==> src/rtl/link_frame_scheduler.sv <==
// Round-robin two-channel frame sender for a dual-rail, four-phase return-to-zero link.
// Define LINK_FRAME_PARITY_EN to insert a parity bit (ch ^ cmd) after the command bit.
module link_frame_scheduler #(
  parameter int unsigned SYNC_STAGES = 2,
  parameter int unsigned ACK_TIMEOUT = 1023,
  parameter int unsigned TO_W        = 10
) (
  input  logic clk,
  input  logic reset,
  input  logic ch1_req,
  input  logic ch1_up,
  input  logic ch2_req,
  input  logic ch2_up,
  input  logic ack,
  output logic ch1_grant,
  output logic ch2_grant,
  output logic bit0_out,
  output logic bit1_out,
  output logic busy,
  output logic frame_done,
  output logic err
);

`ifdef LINK_FRAME_PARITY_EN
  localparam int unsigned FRAME_LEN = 7;
`else
  localparam int unsigned FRAME_LEN = 6;
`endif
  localparam int unsigned IDX_W = 3;
  localparam logic [IDX_W-1:0] LAST_IDX = IDX_W'(FRAME_LEN - 1);
  localparam logic [TO_W-1:0]  TO_LAST  = TO_W'(ACK_TIMEOUT - 1);
  localparam logic             TO_EN    = 1'(ACK_TIMEOUT != 0);

  localparam logic [2:0] S_IDLE  = 3'd0;
  localparam logic [2:0] S_WAIT0 = 3'd1;
  localparam logic [2:0] S_DRIVE = 3'd2;
  localparam logic [2:0] S_RTZ   = 3'd3;
  localparam logic [2:0] S_ABORT = 3'd4;

  logic [SYNC_STAGES-1:0] r_sync;
  logic [2:0]             r_state;
  logic [IDX_W-1:0]       r_idx;
  logic [TO_W-1:0]        r_to_cnt;
  logic                   r_ch, r_cmd, r_last_grant;
  logic                   r_g1, r_g2, r_b0, r_b1, r_busy, r_done, r_err;

  logic [2:0]             w_state_nx;
  logic [IDX_W-1:0]       w_idx_nx;
  logic [TO_W-1:0]        w_to_nx;
  logic                   w_ch_nx, w_cmd_nx, w_last_nx;
  logic                   w_g1_nx, w_g2_nx, w_b0_nx, w_b1_nx, w_busy_nx, w_done_nx, w_err_nx;
  logic                   w_ack_s, w_to_hit, w_win, w_rail;

  // Value of frame bit idx for the captured channel and command.
  function automatic logic frame_bit(input logic [IDX_W-1:0] idx, input logic ch, input logic cmd);
    logic b;
    b = 1'b0;
    case (idx)
      3'd0: b = 1'b1;
      3'd1: b = 1'b0;
      3'd2: b = ch;
      3'd3: b = cmd;
`ifdef LINK_FRAME_PARITY_EN
      3'd4: b = ch ^ cmd;
      3'd5: b = 1'b0;
      3'd6: b = 1'b1;
`else
      3'd4: b = 1'b0;
      3'd5: b = 1'b1;
`endif
      default: b = 1'b0;
    endcase
    return b;
  endfunction

  assign w_ack_s  = r_sync[SYNC_STAGES-1];
  assign w_to_hit = TO_EN && (r_to_cnt == TO_LAST);

  always_comb begin
    w_state_nx = r_state;
    w_idx_nx   = r_idx;
    w_to_nx    = r_to_cnt;
    w_ch_nx    = r_ch;
    w_cmd_nx   = r_cmd;
    w_last_nx  = r_last_grant;
    w_g1_nx    = 1'b0;
    w_g2_nx    = 1'b0;
    w_b0_nx    = r_b0;
    w_b1_nx    = r_b1;
    w_busy_nx  = r_busy;
    w_done_nx  = 1'b0;
    w_err_nx   = 1'b0;
    w_win      = 1'b0;
    w_rail     = 1'b0;
    case (r_state)
      S_IDLE: begin
        if (ch1_req || ch2_req) begin
          // On a tie the channel that was not granted last wins.
          w_win      = (ch1_req && ch2_req) ? ~r_last_grant : ch2_req;
          w_ch_nx    = w_win;
          w_cmd_nx   = w_win ? ch2_up : ch1_up;
          w_last_nx  = w_win;
          w_g1_nx    = ~w_win;
          w_g2_nx    = w_win;
          w_busy_nx  = 1'b1;
          w_idx_nx   = '0;
          w_to_nx    = '0;
          w_state_nx = S_WAIT0;
        end
      end
      S_WAIT0: begin
        if (!w_ack_s) begin
          w_rail     = frame_bit(r_idx, r_ch, r_cmd);
          w_b1_nx    = w_rail;
          w_b0_nx    = ~w_rail;
          w_to_nx    = '0;
          w_state_nx = S_DRIVE;
        end else if (w_to_hit) begin
          w_b0_nx    = 1'b0;
          w_b1_nx    = 1'b0;
          w_to_nx    = '0;
          w_state_nx = S_ABORT;
        end else begin
          w_to_nx = r_to_cnt + TO_W'(1);
        end
      end
      S_DRIVE: begin
        if (w_ack_s || w_to_hit) begin
          w_b0_nx    = 1'b0;
          w_b1_nx    = 1'b0;
          w_to_nx    = '0;
          w_state_nx = w_ack_s ? S_RTZ : S_ABORT;
        end else begin
          w_to_nx = r_to_cnt + TO_W'(1);
        end
      end
      S_RTZ: begin
        if (!w_ack_s) begin
          w_to_nx = '0;
          if (r_idx == LAST_IDX) begin
            w_done_nx  = 1'b1;
            w_busy_nx  = 1'b0;
            w_idx_nx   = '0;
            w_state_nx = S_IDLE;
          end else begin
            // Next bit goes straight onto the link without revisiting WAIT0.
            w_idx_nx   = r_idx + IDX_W'(1);
            w_rail     = frame_bit(r_idx + IDX_W'(1), r_ch, r_cmd);
            w_b1_nx    = w_rail;
            w_b0_nx    = ~w_rail;
            w_state_nx = S_DRIVE;
          end
        end else if (w_to_hit) begin
          w_to_nx    = '0;
          w_state_nx = S_ABORT;
        end else begin
          w_to_nx = r_to_cnt + TO_W'(1);
        end
      end
      S_ABORT: begin
        w_b0_nx = 1'b0;
        w_b1_nx = 1'b0;
        if (!w_ack_s) begin
          w_err_nx   = 1'b1;
          w_busy_nx  = 1'b0;
          w_idx_nx   = '0;
          w_to_nx    = '0;
          w_state_nx = S_IDLE;
        end
      end
      default: begin
        w_b0_nx    = 1'b0;
        w_b1_nx    = 1'b0;
        w_busy_nx  = 1'b0;
        w_idx_nx   = '0;
        w_to_nx    = '0;
        w_state_nx = S_IDLE;
      end
    endcase
  end

  // Ack synchronizer and all state; reset clears the rails without a clock edge.
  always_ff @(posedge clk or posedge reset) begin
    if (reset) begin
      r_sync       <= '0;
      r_state      <= S_IDLE;
      r_idx        <= '0;
      r_to_cnt     <= '0;
      r_ch         <= 1'b0;
      r_cmd        <= 1'b0;
      r_last_grant <= 1'b1;
      r_g1         <= 1'b0;
      r_g2         <= 1'b0;
      r_b0         <= 1'b0;
      r_b1         <= 1'b0;
      r_busy       <= 1'b0;
      r_done       <= 1'b0;
      r_err        <= 1'b0;
    end else begin
      r_sync       <= {r_sync[SYNC_STAGES-2:0], ack};
      r_state      <= w_state_nx;
      r_idx        <= w_idx_nx;
      r_to_cnt     <= w_to_nx;
      r_ch         <= w_ch_nx;
      r_cmd        <= w_cmd_nx;
      r_last_grant <= w_last_nx;
      r_g1         <= w_g1_nx;
      r_g2         <= w_g2_nx;
      r_b0         <= w_b0_nx;
      r_b1         <= w_b1_nx;
      r_busy       <= w_busy_nx;
      r_done       <= w_done_nx;
      r_err        <= w_err_nx;
    end
  end

  assign ch1_grant  = r_g1;
  assign ch2_grant  = r_g2;
  assign bit0_out   = r_b0;
  assign bit1_out   = r_b1;
  assign busy       = r_busy;
  assign frame_done = r_done;
  assign err        = r_err;

endmodule

==> config.mk <==
export PLATFORM = asap7
export DESIGN_NAME = link_frame_scheduler
export DESIGN_NICKNAME = d
export VERILOG_FILES = /design/src/rtl/link_frame_scheduler.sv
export SDC_FILE = /design/constraint.sdc
export NUM_CORES = 1
export LEC_CHECK = 0
export ABC_AREA = 1
export ABC_CLOCK_PERIOD_IN_PS = 220
export BUFFER_PORTS_ARGS = -buffer_cell BUFx2_ASAP7_75t_R
export CORE_MARGIN = 0.5
export CORE_UTILIZATION = 60
export CORNER = BC
export CTS_CLUSTER_DIAMETER = 50
export DETAILED_ROUTE_END_ITERATION = 10
export PLACE_DENSITY = 0.81
export SLEW_MARGIN = 30
export SYNTH_ARGS = -nofsm -noshare
export SYNTH_HDL_FRONTEND = slang
export SYNTH_SLANG_ARGS = --single-unit
==> constraint.sdc <==
# times in ps, capacitances in fF
create_clock -name clk -period 220 [get_ports clk]
set_input_delay 0 -clock clk [delete_from_list [all_inputs] [get_ports clk]]
set_output_delay 0 -clock clk [all_outputs]
set_load 0.5 [all_outputs]
==> impl_metrics.env, run 1 <==
export IMPL_grt_pass1_wl_um=752
export IMPL_worst_path_stages=8
export IMPL_crit_arrival_ps=233
export IMPL_ys_types=30
export IMPL_num_rows=24
export IMPL_skew_ps=4.68
export IMPL_seq_area_um2=10.6
export IMPL_routed_wl_um=434
export IMPL_tightest_slew_ps=89.9
export IMPL_slew_viol_final=0
export IMPL_dpl_worst_slack_ps=24.3
export IMPL_dp_hpwl_um=338
export IMPL_worst_path_max_delay_cell="DFFASRHQNx1"
export IMPL_syn_to_final_growth_pct=18.5
export IMPL_ys_seq_area_frac=0.413
export IMPL_yosys_area_top_type="DFFASRHQNx1"
export IMPL_dr_wl_m3_um=252
export IMPL_rsz0062_at_grt="no"
export IMPL_critPathMaxStageDelay_ps=63
export IMPL_synth_top_area_frac=0.413
export IMPL_wl_m4_um=27
export IMPL_postSynthCellCount=184
export IMPL_cts_max_level=1
export IMPL_critPathBufInv=3
export IMPL_clk_pin_slew_worst_paths_ps=35
export IMPL_port_buffer_count=13
export IMPL_worstPathRequired_ps=247
export IMPL_avgSynthCellArea_um2=0.140
export IMPL_drive_above_1_share=0.303
export IMPL_cts_sinks=28
export IMPL_wl_per_cell_um=1.49
export IMPL_layout_commonest_cell="BUFx2"
export IMPL_overflow=0
export IMPL_worstPathCellList="AND3x2 -> INVx1 -> NOR2x1 -> OA21x2 -> OAI21x1 -> BUFx2 -> OAI21x1 -> BUFx2"
export IMPL_synth_area_um2=25.7
export IMPL_postCtsSetupRepairBufs=0
export IMPL_vias=1739
export IMPL_fin_setup_tns_ps=0
export IMPL_cts_buffer_depth=2
export IMPL_grt_use_total=0.104
export IMPL_power_density_nw_per_um2=24900
export IMPL_m2Wirelength_um=146
export IMPL_crit_path_end_kind="flop"
export IMPL_cts_tree="done"
export IMPL_ir_drop_v=0.00444
export IMPL_worstSetupPathType="flop to flop"
export IMPL_holdPathStages=4
export IMPL_postCtsHoldBufs=16
export IMPL_hold_class="input port to flop"
export IMPL_drv_cap=0
export IMPL_coreArea_um2=42.0
export IMPL_drc=0
export IMPL_rr_worst_depth=8
export IMPL_cts_resized=0
export IMPL_cp_top_family="flip-flops"
export IMPL_min_period_over_period=0.935
export IMPL_start_util=0.611
export IMPL_viasPerCell=5.96
export IMPL_crit_path_start_kind="flop"
export IMPL_crit_fanout=7
export IMPL_num_antenna_cells=0
export IMPL_die_area_um2=56.9
export IMPL_synthTopCellsByArea="DFFASRHQNx1 41%, OAI21x1 6.8%, NOR2x1 6.1%, NAND2x1 5.8%, INVx1 4.9%"
export IMPL_slew_headroom=0.719
export IMPL_timing_final_ws_setup_ps=14.3
export IMPL_min_period_ps=206
export IMPL_multi_input_area_um2=12.8
export IMPL_synth_seq_cells=28
export IMPL_hold_violations=0
export IMPL_status="finished, final reports clean"
export IMPL_clock_latency_ps=39
export IMPL_max_freq_ghz=4.86
export IMPL_leakagePower_nw=14.4
export IMPL_drtIter0Drc=13
export IMPL_grt_pass1_vias=1697
export IMPL_nets=252
export IMPL_grt_max_degree=17
export IMPL_final_cell_mix="32 x BUFx2, 29 x INVx1, 28 x DFFASRHQNx1, 28 x TIEHIx1, 18 x NOR2x1"
export IMPL_pin_count=14
export IMPL_ant_nets=0
export IMPL_clockRootBuffer="BUFx2"
export IMPL_gp_congestion=0.527
export IMPL_setup_viol=0
export IMPL_die_height_um=7.54
export IMPL_die_x_um=7.54
export IMPL_first_pass_iters=4
export IMPL_cts_buffers=3
export IMPL_ys_warn_count=1
export IMPL_n_fill_cell=223
[power by group]
part | total [mW] | leakage [nW] | internal [mW] | switching [mW]
Clock | 0.0794 | 0.179 | 0.0216 | 0.0578
Combinational | 0.430 | 11.3 | 0.169 | 0.260
Sequential | 0.249 | 2.96 | 0.204 | 0.0447
Total | 0.758 | 14.4 | 0.395 | 0.363
[tightest hold or removal path, delay by kind of cell]
kind / cells / cell delay [ps]
buf+inv: 1 / 12
simple gates: 3 / 46
[flip-flops by register name, summed over array words and instances, names as in the netlist, 2 cells and up]
| register | flops |
|---|---|
| r_sync | 2 |
| r_to_cnt | 10 |
| r_idx | 3 |
| r_state | 3 |
[cell families after synthesis]
family	count (synthesis)	synth area share
AOI/OAI and AO/OA	45	0.207
xor gates and xnor gates	11	0.0687
buffers and inverters	39	0.0869
DFF	28	0.413
other	1	0.00170
and+or+nand+nor	60	0.222
[through the flow]
step           instances  instance area (um2)  utilization  power (mW)  hold WS [ps]
4_1_cts              292                 30.4        0.725       0.759          2.40
6_report             292                 30.4        0.725       0.758          4.93
3_3_place_gp         272                 29.0        0.690       0.657          1.23
5_1_grt              292                 30.4        0.725       0.785          3.87
2_1_floorplan        211                 26.9            -       0.626         -9.97
3_5_place_dp         272                 29.0        0.690       0.666          1.31
[layout make-up]
class,count,share of cell area
clock buffer,3,0.00719
clock inverter,1,0.00240
inverter,35,0.0541
multi-input combinational,116,0.420
sequential,28,0.349
tap,48,0.0460
tie,28,0.0402
timing repair buffer,33,0.0810
[metal layers]
metal / track usage / share of wire / up-vias
M3: 0.243 / 0.58 / 91
M1: - / - / 680
M6: 0 / 0 / 0
M4: 0.0125 / 0.062 / 14
M5: 0.0231 / 0.018 / 0
M7: 0 / 0 / -
M2: 0.220 / 0.34 / 954
[worst paths after layout]
check,slack (ps),to,from
setup reg to reg,14,r_cmd,r_state[0]
max in group asynchronous,170,err,reset
setup / recovery,14,r_cmd,r_state[0]
hold / removal,5,ch1_grant,ch1_req
min in group asynchronous,7,r_last_grant,reset
hold reg to reg,30,r_sync[1],r_sync[0]
[synth_stat cells]
cell type / number
AND2x2: 6
AND3x1: 4
AND3x2: 2
AND4x1: 3
AND4x2: 1
AND5x1: 1
AO21x1: 8
AOI211x1: 1
AOI21x1: 7
AOI22x1: 1
BUFx6f: 4
DFFASRHQNx1: 28
INVx1: 29
INVx2: 5
INVx4: 1
NAND2x1: 17
NAND2x2: 3
NAND3x1: 1
NOR2x1: 18
NOR2x2: 1
OA211x2: 1
OA21x2: 3
OA22x2: 1
OAI21x1: 15
OAI22x1: 8
OR2x2: 2
OR4x1: 1
TIEHIx1: 1
XNOR2x2: 4
XOR2x2: 7
No activity file was read; power rests on OpenSTA's default activity.
==> run 2, diff against run 1 <==
Settings changed: CORE_ASPECT_RATIO set to 1.75, CTS_CLUSTER_SIZE set to 24.
==> run 2 against run 1 <==
Compared with the run above: hold slack worse by 3.0 ps; via count is 5.1% lower; global-route usage down 0.49 points; critical path depth is the same; clock skew fell by 0.40 ps; combinational power is 1% lower; sequential power is essentially flat; final cell count increased by 4.1%; total power is 0.62% lower; non-clock buffer count decreased by 2; setup slack improved by 1.3 ps; critical endpoint unchanged.
==> impl_metrics.env, run 2 (same netlist as run 1, synthesis figures left out) <==
export IMPL_status="finished, final reports clean"
export IMPL_stdcell_area_um2=30.7
export IMPL_wl_per_cell_um=1.34
export IMPL_ant_nets=0
export IMPL_grt_max_degree=18
export IMPL_drv_cap=0
export IMPL_ir_drop_v=0.00801
export IMPL_cts_buffers=3
export IMPL_port_buffer_count=13
export IMPL_largest_reg_flops=10
export IMPL_wl_m4_um=16
export IMPL_critPathMaxStageDelay_ps=63
export IMPL_hold_violations=0
export IMPL_skew_ps=4.28
export IMPL_fin_util=0.754
export IMPL_cts_sinks=28
export IMPL_tightest_slew_ps=105
export IMPL_r2r_end="r_cmd"
export IMPL_worstPathRequired_ps=247
export IMPL_crit_path_end_kind="flop"
export IMPL_dr_max_layer_used="M5"
export IMPL_rsz0062_at_grt="no"
export IMPL_min_period_over_period=0.929
export IMPL_gp_congestion=0.576
export IMPL_timing_final_ws_setup_ps=15.6
export IMPL_dp_hpwl_um=334
export IMPL_clockRootBuffer="BUFx2"
export IMPL_m2Wirelength_um=114
export IMPL_dr_wl_m3_um=262
export IMPL_slew_viol_final=0
export IMPL_syn_to_final_growth_pct=19.5
export IMPL_slew_headroom=0.671
export IMPL_worst_path_max_delay_cell="DFFASRHQNx1"
export IMPL_rr_worst_depth=8
export IMPL_final_cell_mix="30 x BUFx2, 29 x INVx1, 28 x DFFASRHQNx1, 28 x TIEHIx1, 18 x NOR2x1"
export IMPL_clock_latency_ps=39
export IMPL_die_x_um=5.94
export IMPL_cts_tree="done"
export IMPL_drtIter0Drc=27
export IMPL_die_area_um2=57.4
export IMPL_drive_above_1_share=0.298
export IMPL_power_total_mw=0.753
export IMPL_pin_count=14
export IMPL_hold_class="input port to asynchronous set/reset pin"
export IMPL_post_layout_nonfiller_instances=304
export IMPL_crit_arrival_ps=231
export IMPL_fin_setup_tns_ps=0
export IMPL_grt_pass1_wl_um=700
export IMPL_viasPerCell=5.43
export IMPL_top_register="r_to_cnt"
export IMPL_start_util=0.631
export IMPL_routed_wl_um=406
export IMPL_num_rows=31
export IMPL_grt_use_total=0.0991
export IMPL_num_antenna_cells=0
export IMPL_coreArea_um2=40.7
export IMPL_min_period_ps=204
export IMPL_holdWs_ps=1.97
export IMPL_dpl_worst_slack_ps=28.6
export IMPL_vias=1651
export IMPL_top_regs="r_to_cnt (10), r_idx (3), r_state (3)"
export IMPL_power_density_nw_per_um2=24500
export IMPL_layout_commonest_cell="BUFx2"
export IMPL_crit_start="r_state[0]"
export IMPL_postCtsSetupRepairBufs=0
export IMPL_nets=250
export IMPL_r2r_start="r_state[0]"
export IMPL_crit_path_start_kind="flop"
export IMPL_max_freq_ghz=4.89
export IMPL_setup_viol=0
export IMPL_first_pass_iters=2
export IMPL_grt_pass1_vias=1684
export IMPL_worstPathCellList="AND3x2 -> INVx1 -> NOR2x1 -> OA21x2 -> OAI21x1 -> BUFx2 -> OAI21x1 -> BUFx2"
export IMPL_postCtsHoldBufs=13
export IMPL_clk_pin_slew_worst_paths_ps=36
export IMPL_n_fill_cell=206
export IMPL_dpl_cell_area_um2=29.4
export IMPL_leakagePower_nw=14.3
export IMPL_cts_buffer_depth=2
export IMPL_cts_max_level=1
export IMPL_worstSetupPathType="flop to flop"
export IMPL_ff2ff_setup_slack_ps=16
export IMPL_overflow=0
export IMPL_crit_fanout=7
export IMPL_cts_resized=0
export IMPL_dp_cells=286
export IMPL_die_height_um=9.65
export IMPL_drc=0
==> run 2: critical path: cells and delay by family (launching register included) <==
kind / cells / cell delay (ps)
and+or+nand+nor: 2 / 51
DFF: 1 / 63
buffers and inverters: 3 / 44
AOI/OAI and AO/OA: 3 / 32
==> run 2: area by class of cell <==
cell class	instances	area [um2]	area share
tie	28	1.22	0.0399
clock inverter	1	0.0729	0.00238
inverter	35	1.65	0.0537
tap	62	1.81	0.0589
clock buffer	3	0.219	0.00713
sequential	28	10.6	0.346
timing repair buffer	31	2.32	0.0755
multi-input combinational	116	12.8	0.417
==> run 2: routing by layer <==
metal  GRT usage  vias to the layer above
M4        0.0120                       15
M5        0.0333                        0
M2         0.172                      900
M7             0                        -
M3         0.253                       60
M1             -                      676
M6             0                        0
==> run 2: worst max-delay path by stage <==
stage                  endpoint  slack (ps)
finish                    r_cmd          16
global route              r_cmd          12
CTS                       r_cmd          18
detailed placement  r_to_cnt[7]          29
global placement    r_to_cnt[7]          31
floorplan              bit0_out          49
==> run 2: where the power goes <==
part	internal, mW	switching (mW)	total, mW
clock	0.0216	0.0589	0.0806
combinational	0.168	0.255	0.424
sequential	0.204	0.0447	0.249
total	0.394	0.359	0.753
==> run 3, diff against run 2 <==
Settings changed: SETUP_SLACK_MARGIN set to 40.0.
==> run 3 against run 2 <==
Compared with the run above: hold slack gained 0.12 ps; fmax grew 12%; global-route usage grew 0.74 points; flip-flop and latch count is the same; clock-buffer cell count is the same; total power grew 10%; utilization grew 7.0 points; highest routed layer unchanged; critical path type unchanged; largest cell class unchanged; design area grew 9.3%; combinational power grew 21%; critical endpoint is now r_state[0]; critical path depth is the same; setup slack gained 22 ps.
==> impl_metrics.env, run 3 (same netlist as run 1, synthesis figures left out) <==
export IMPL_final_cell_mix="31 x BUFx2, 29 x BUFx3, 28 x INVx1, 28 x DFFASRHQNx1, 28 x TIEHIx1"
export IMPL_coreArea_um2=40.7
export IMPL_layout_commonest_cell="BUFx2"
export IMPL_power_density_nw_per_um2=24700
export IMPL_routed_wl_um=485
export IMPL_vias=1854
export IMPL_crit_top_cell="NOR2x1"
export IMPL_crit_path_start_kind="flop"
export IMPL_worst_path_max_delay_cell="DFFASRHQNx1"
export IMPL_cp_top_family="simple AND/OR/NAND/NOR gates"
export IMPL_setup_viol=0
export IMPL_num_rows=31
export IMPL_r2r_start="r_to_cnt[0]"
export IMPL_worstSetupPathType="flop to flop"
export IMPL_overflow=0
export IMPL_rsz0062_at_grt="no"
export IMPL_cts_tree="done"
export IMPL_cts_max_level=1
export IMPL_clk_pin_slew_worst_paths_ps=35
export IMPL_critPathCapture="r_state[0]"
export IMPL_max_freq_ghz=5.48
export IMPL_cts_sinks=28
export IMPL_syn_to_final_growth_pct=30.6
export IMPL_wl_m4_um=23
export IMPL_worstPathRequired_ps=249
export IMPL_port_buffer_count=13
export IMPL_critPathBufInv=2
export IMPL_cts_buffer_depth=2
export IMPL_start_util=0.631
export IMPL_leakagePower_nw=17.8
export IMPL_viasPerCell=5.58
export IMPL_dp_hpwl_um=334
export IMPL_num_antenna_cells=0
export IMPL_gp_congestion=0.576
export IMPL_critPathMaxStageDelay_ps=57
export IMPL_fin_util=0.824
export IMPL_clock_latency_ps=40
export IMPL_skew_ps=4.17
export IMPL_ff2ff_setup_slack_ps=37
export IMPL_crit_fanout=3
export IMPL_top_register="r_to_cnt"
export IMPL_ir_drop_v=0.0102
export IMPL_dr_wl_m3_um=313
export IMPL_r2r_end="r_state[0]"
export IMPL_worstPathCellList="INVx2 -> NOR2x1 -> INVx1 -> NOR2x1 -> NAND2x1 -> OA21x2 -> NOR2x1 -> NOR2x2"
export IMPL_grt_max_degree=18
export IMPL_hold_violations=0
export IMPL_slew_viol_final=0
export IMPL_crit_start="r_to_cnt[0]"
export IMPL_min_period_ps=183
export IMPL_crit_path_end_kind="flop"
export IMPL_worst_path_stages=8
export IMPL_drv_cap=0
export IMPL_grt_use_total=0.107
export IMPL_fin_setup_tns_ps=0
export IMPL_drc=0
export IMPL_crit_arrival_ps=211
export IMPL_tightest_slew_ps=105
export IMPL_m2Wirelength_um=136
export IMPL_die_area_um2=57.4
export IMPL_grt_pass1_wl_um=755
export IMPL_die_x_um=5.94
export IMPL_status="finished, final reports clean"
export IMPL_grt_pass1_vias=1803
export IMPL_hold_class="input port to asynchronous set/reset pin"
export IMPL_drtIter0Drc=20
export IMPL_nets=278
export IMPL_power_total_mw=0.829
export IMPL_die_height_um=9.65
export IMPL_drive_above_1_share=0.393
export IMPL_rr_worst_depth=8
export IMPL_clockRootBuffer="BUFx2"
export IMPL_wl_per_cell_um=1.46
export IMPL_pin_count=14
export IMPL_top_regs="r_to_cnt (10), r_idx (3), r_state (3)"
export IMPL_cts_buffers=3
export IMPL_min_period_over_period=0.830
export IMPL_first_pass_iters=3
export IMPL_ant_nets=0
export IMPL_slew_headroom=0.672
export IMPL_largest_reg_flops=10
==> run 3: routing by layer <==
layer / part of all wire / up-vias / global-route usage
M4: 0.047 / 17 / 0.0120
M3: 0.65 / 81 / 0.270
M5: 0.025 / 0 / 0.0333
M7: 0 / - / 0
M6: 0 / 0 / 0
M2: 0.28 / 1022 / 0.190
M1: - / 734 / -
==> run 3: through the flow <==
step / std cells / hold WS (ps) / cell area (um2) / setup slack (ps)
floorplan: 211 / -9.97 / 26.9 / 49.0
global placement: 286 / 1.08 / 29.4 / 31.3
detailed placement: 286 / 1.64 / 29.4 / 28.6
CTS: 316 / 1.42 / 31.8 / 38.2
global route: 332 / 2.51 / 33.5 / 33.6
finish: 332 / 2.09 / 33.5 / 37.5
==> run 3: final cells by class <==
| class | instances | area, um2 |
|---|---|---|
| tap | 62 | 1.81 |
| fill | 180 | 7.14 |
| sequential | 28 | 10.6 |
| clock buffer | 3 | 0.219 |
| multi-input combinational | 117 | 13.2 |
| clock inverter | 1 | 0.0729 |
| inverter | 35 | 1.68 |
| tie | 28 | 1.22 |
| timing repair buffer | 58 | 4.72 |
==> run 3: power breakdown <==
group          switching, mW  internal, mW  leakage, nW
Combinational          0.291         0.221         14.7
Sequential            0.0321         0.204         2.96
Clock                 0.0591        0.0216        0.179
Total                  0.382         0.447         17.8
==> run 3: worst min path at each step <==
stage                     slack, ps         to
after floorplan                 -10  r_sync[0]
after global placement            1  r_sync[0]
after detailed placement          2  r_sync[0]
after CTS                         1      r_cmd
after global routing              3  r_sync[0]
final                             2  r_sync[1]
==> run 3: worst min-delay path: stages <==
cell	delay (ps)
BUFx2	10
BUFx2	12
BUFx2	12
INVx1	39
==> run 3: repair_timing <==
item / 4_1_cts / 5_1_grt
endpoints found under the setup margin: 17 / 18
gates cloned: 0 / 1
endpoints found under the hold margin: 20 / 0
pin swaps: 0 / 10
gates resized for setup: 3 / 8
setup buffers: 11 / 15
hold buffers: 15 / 0
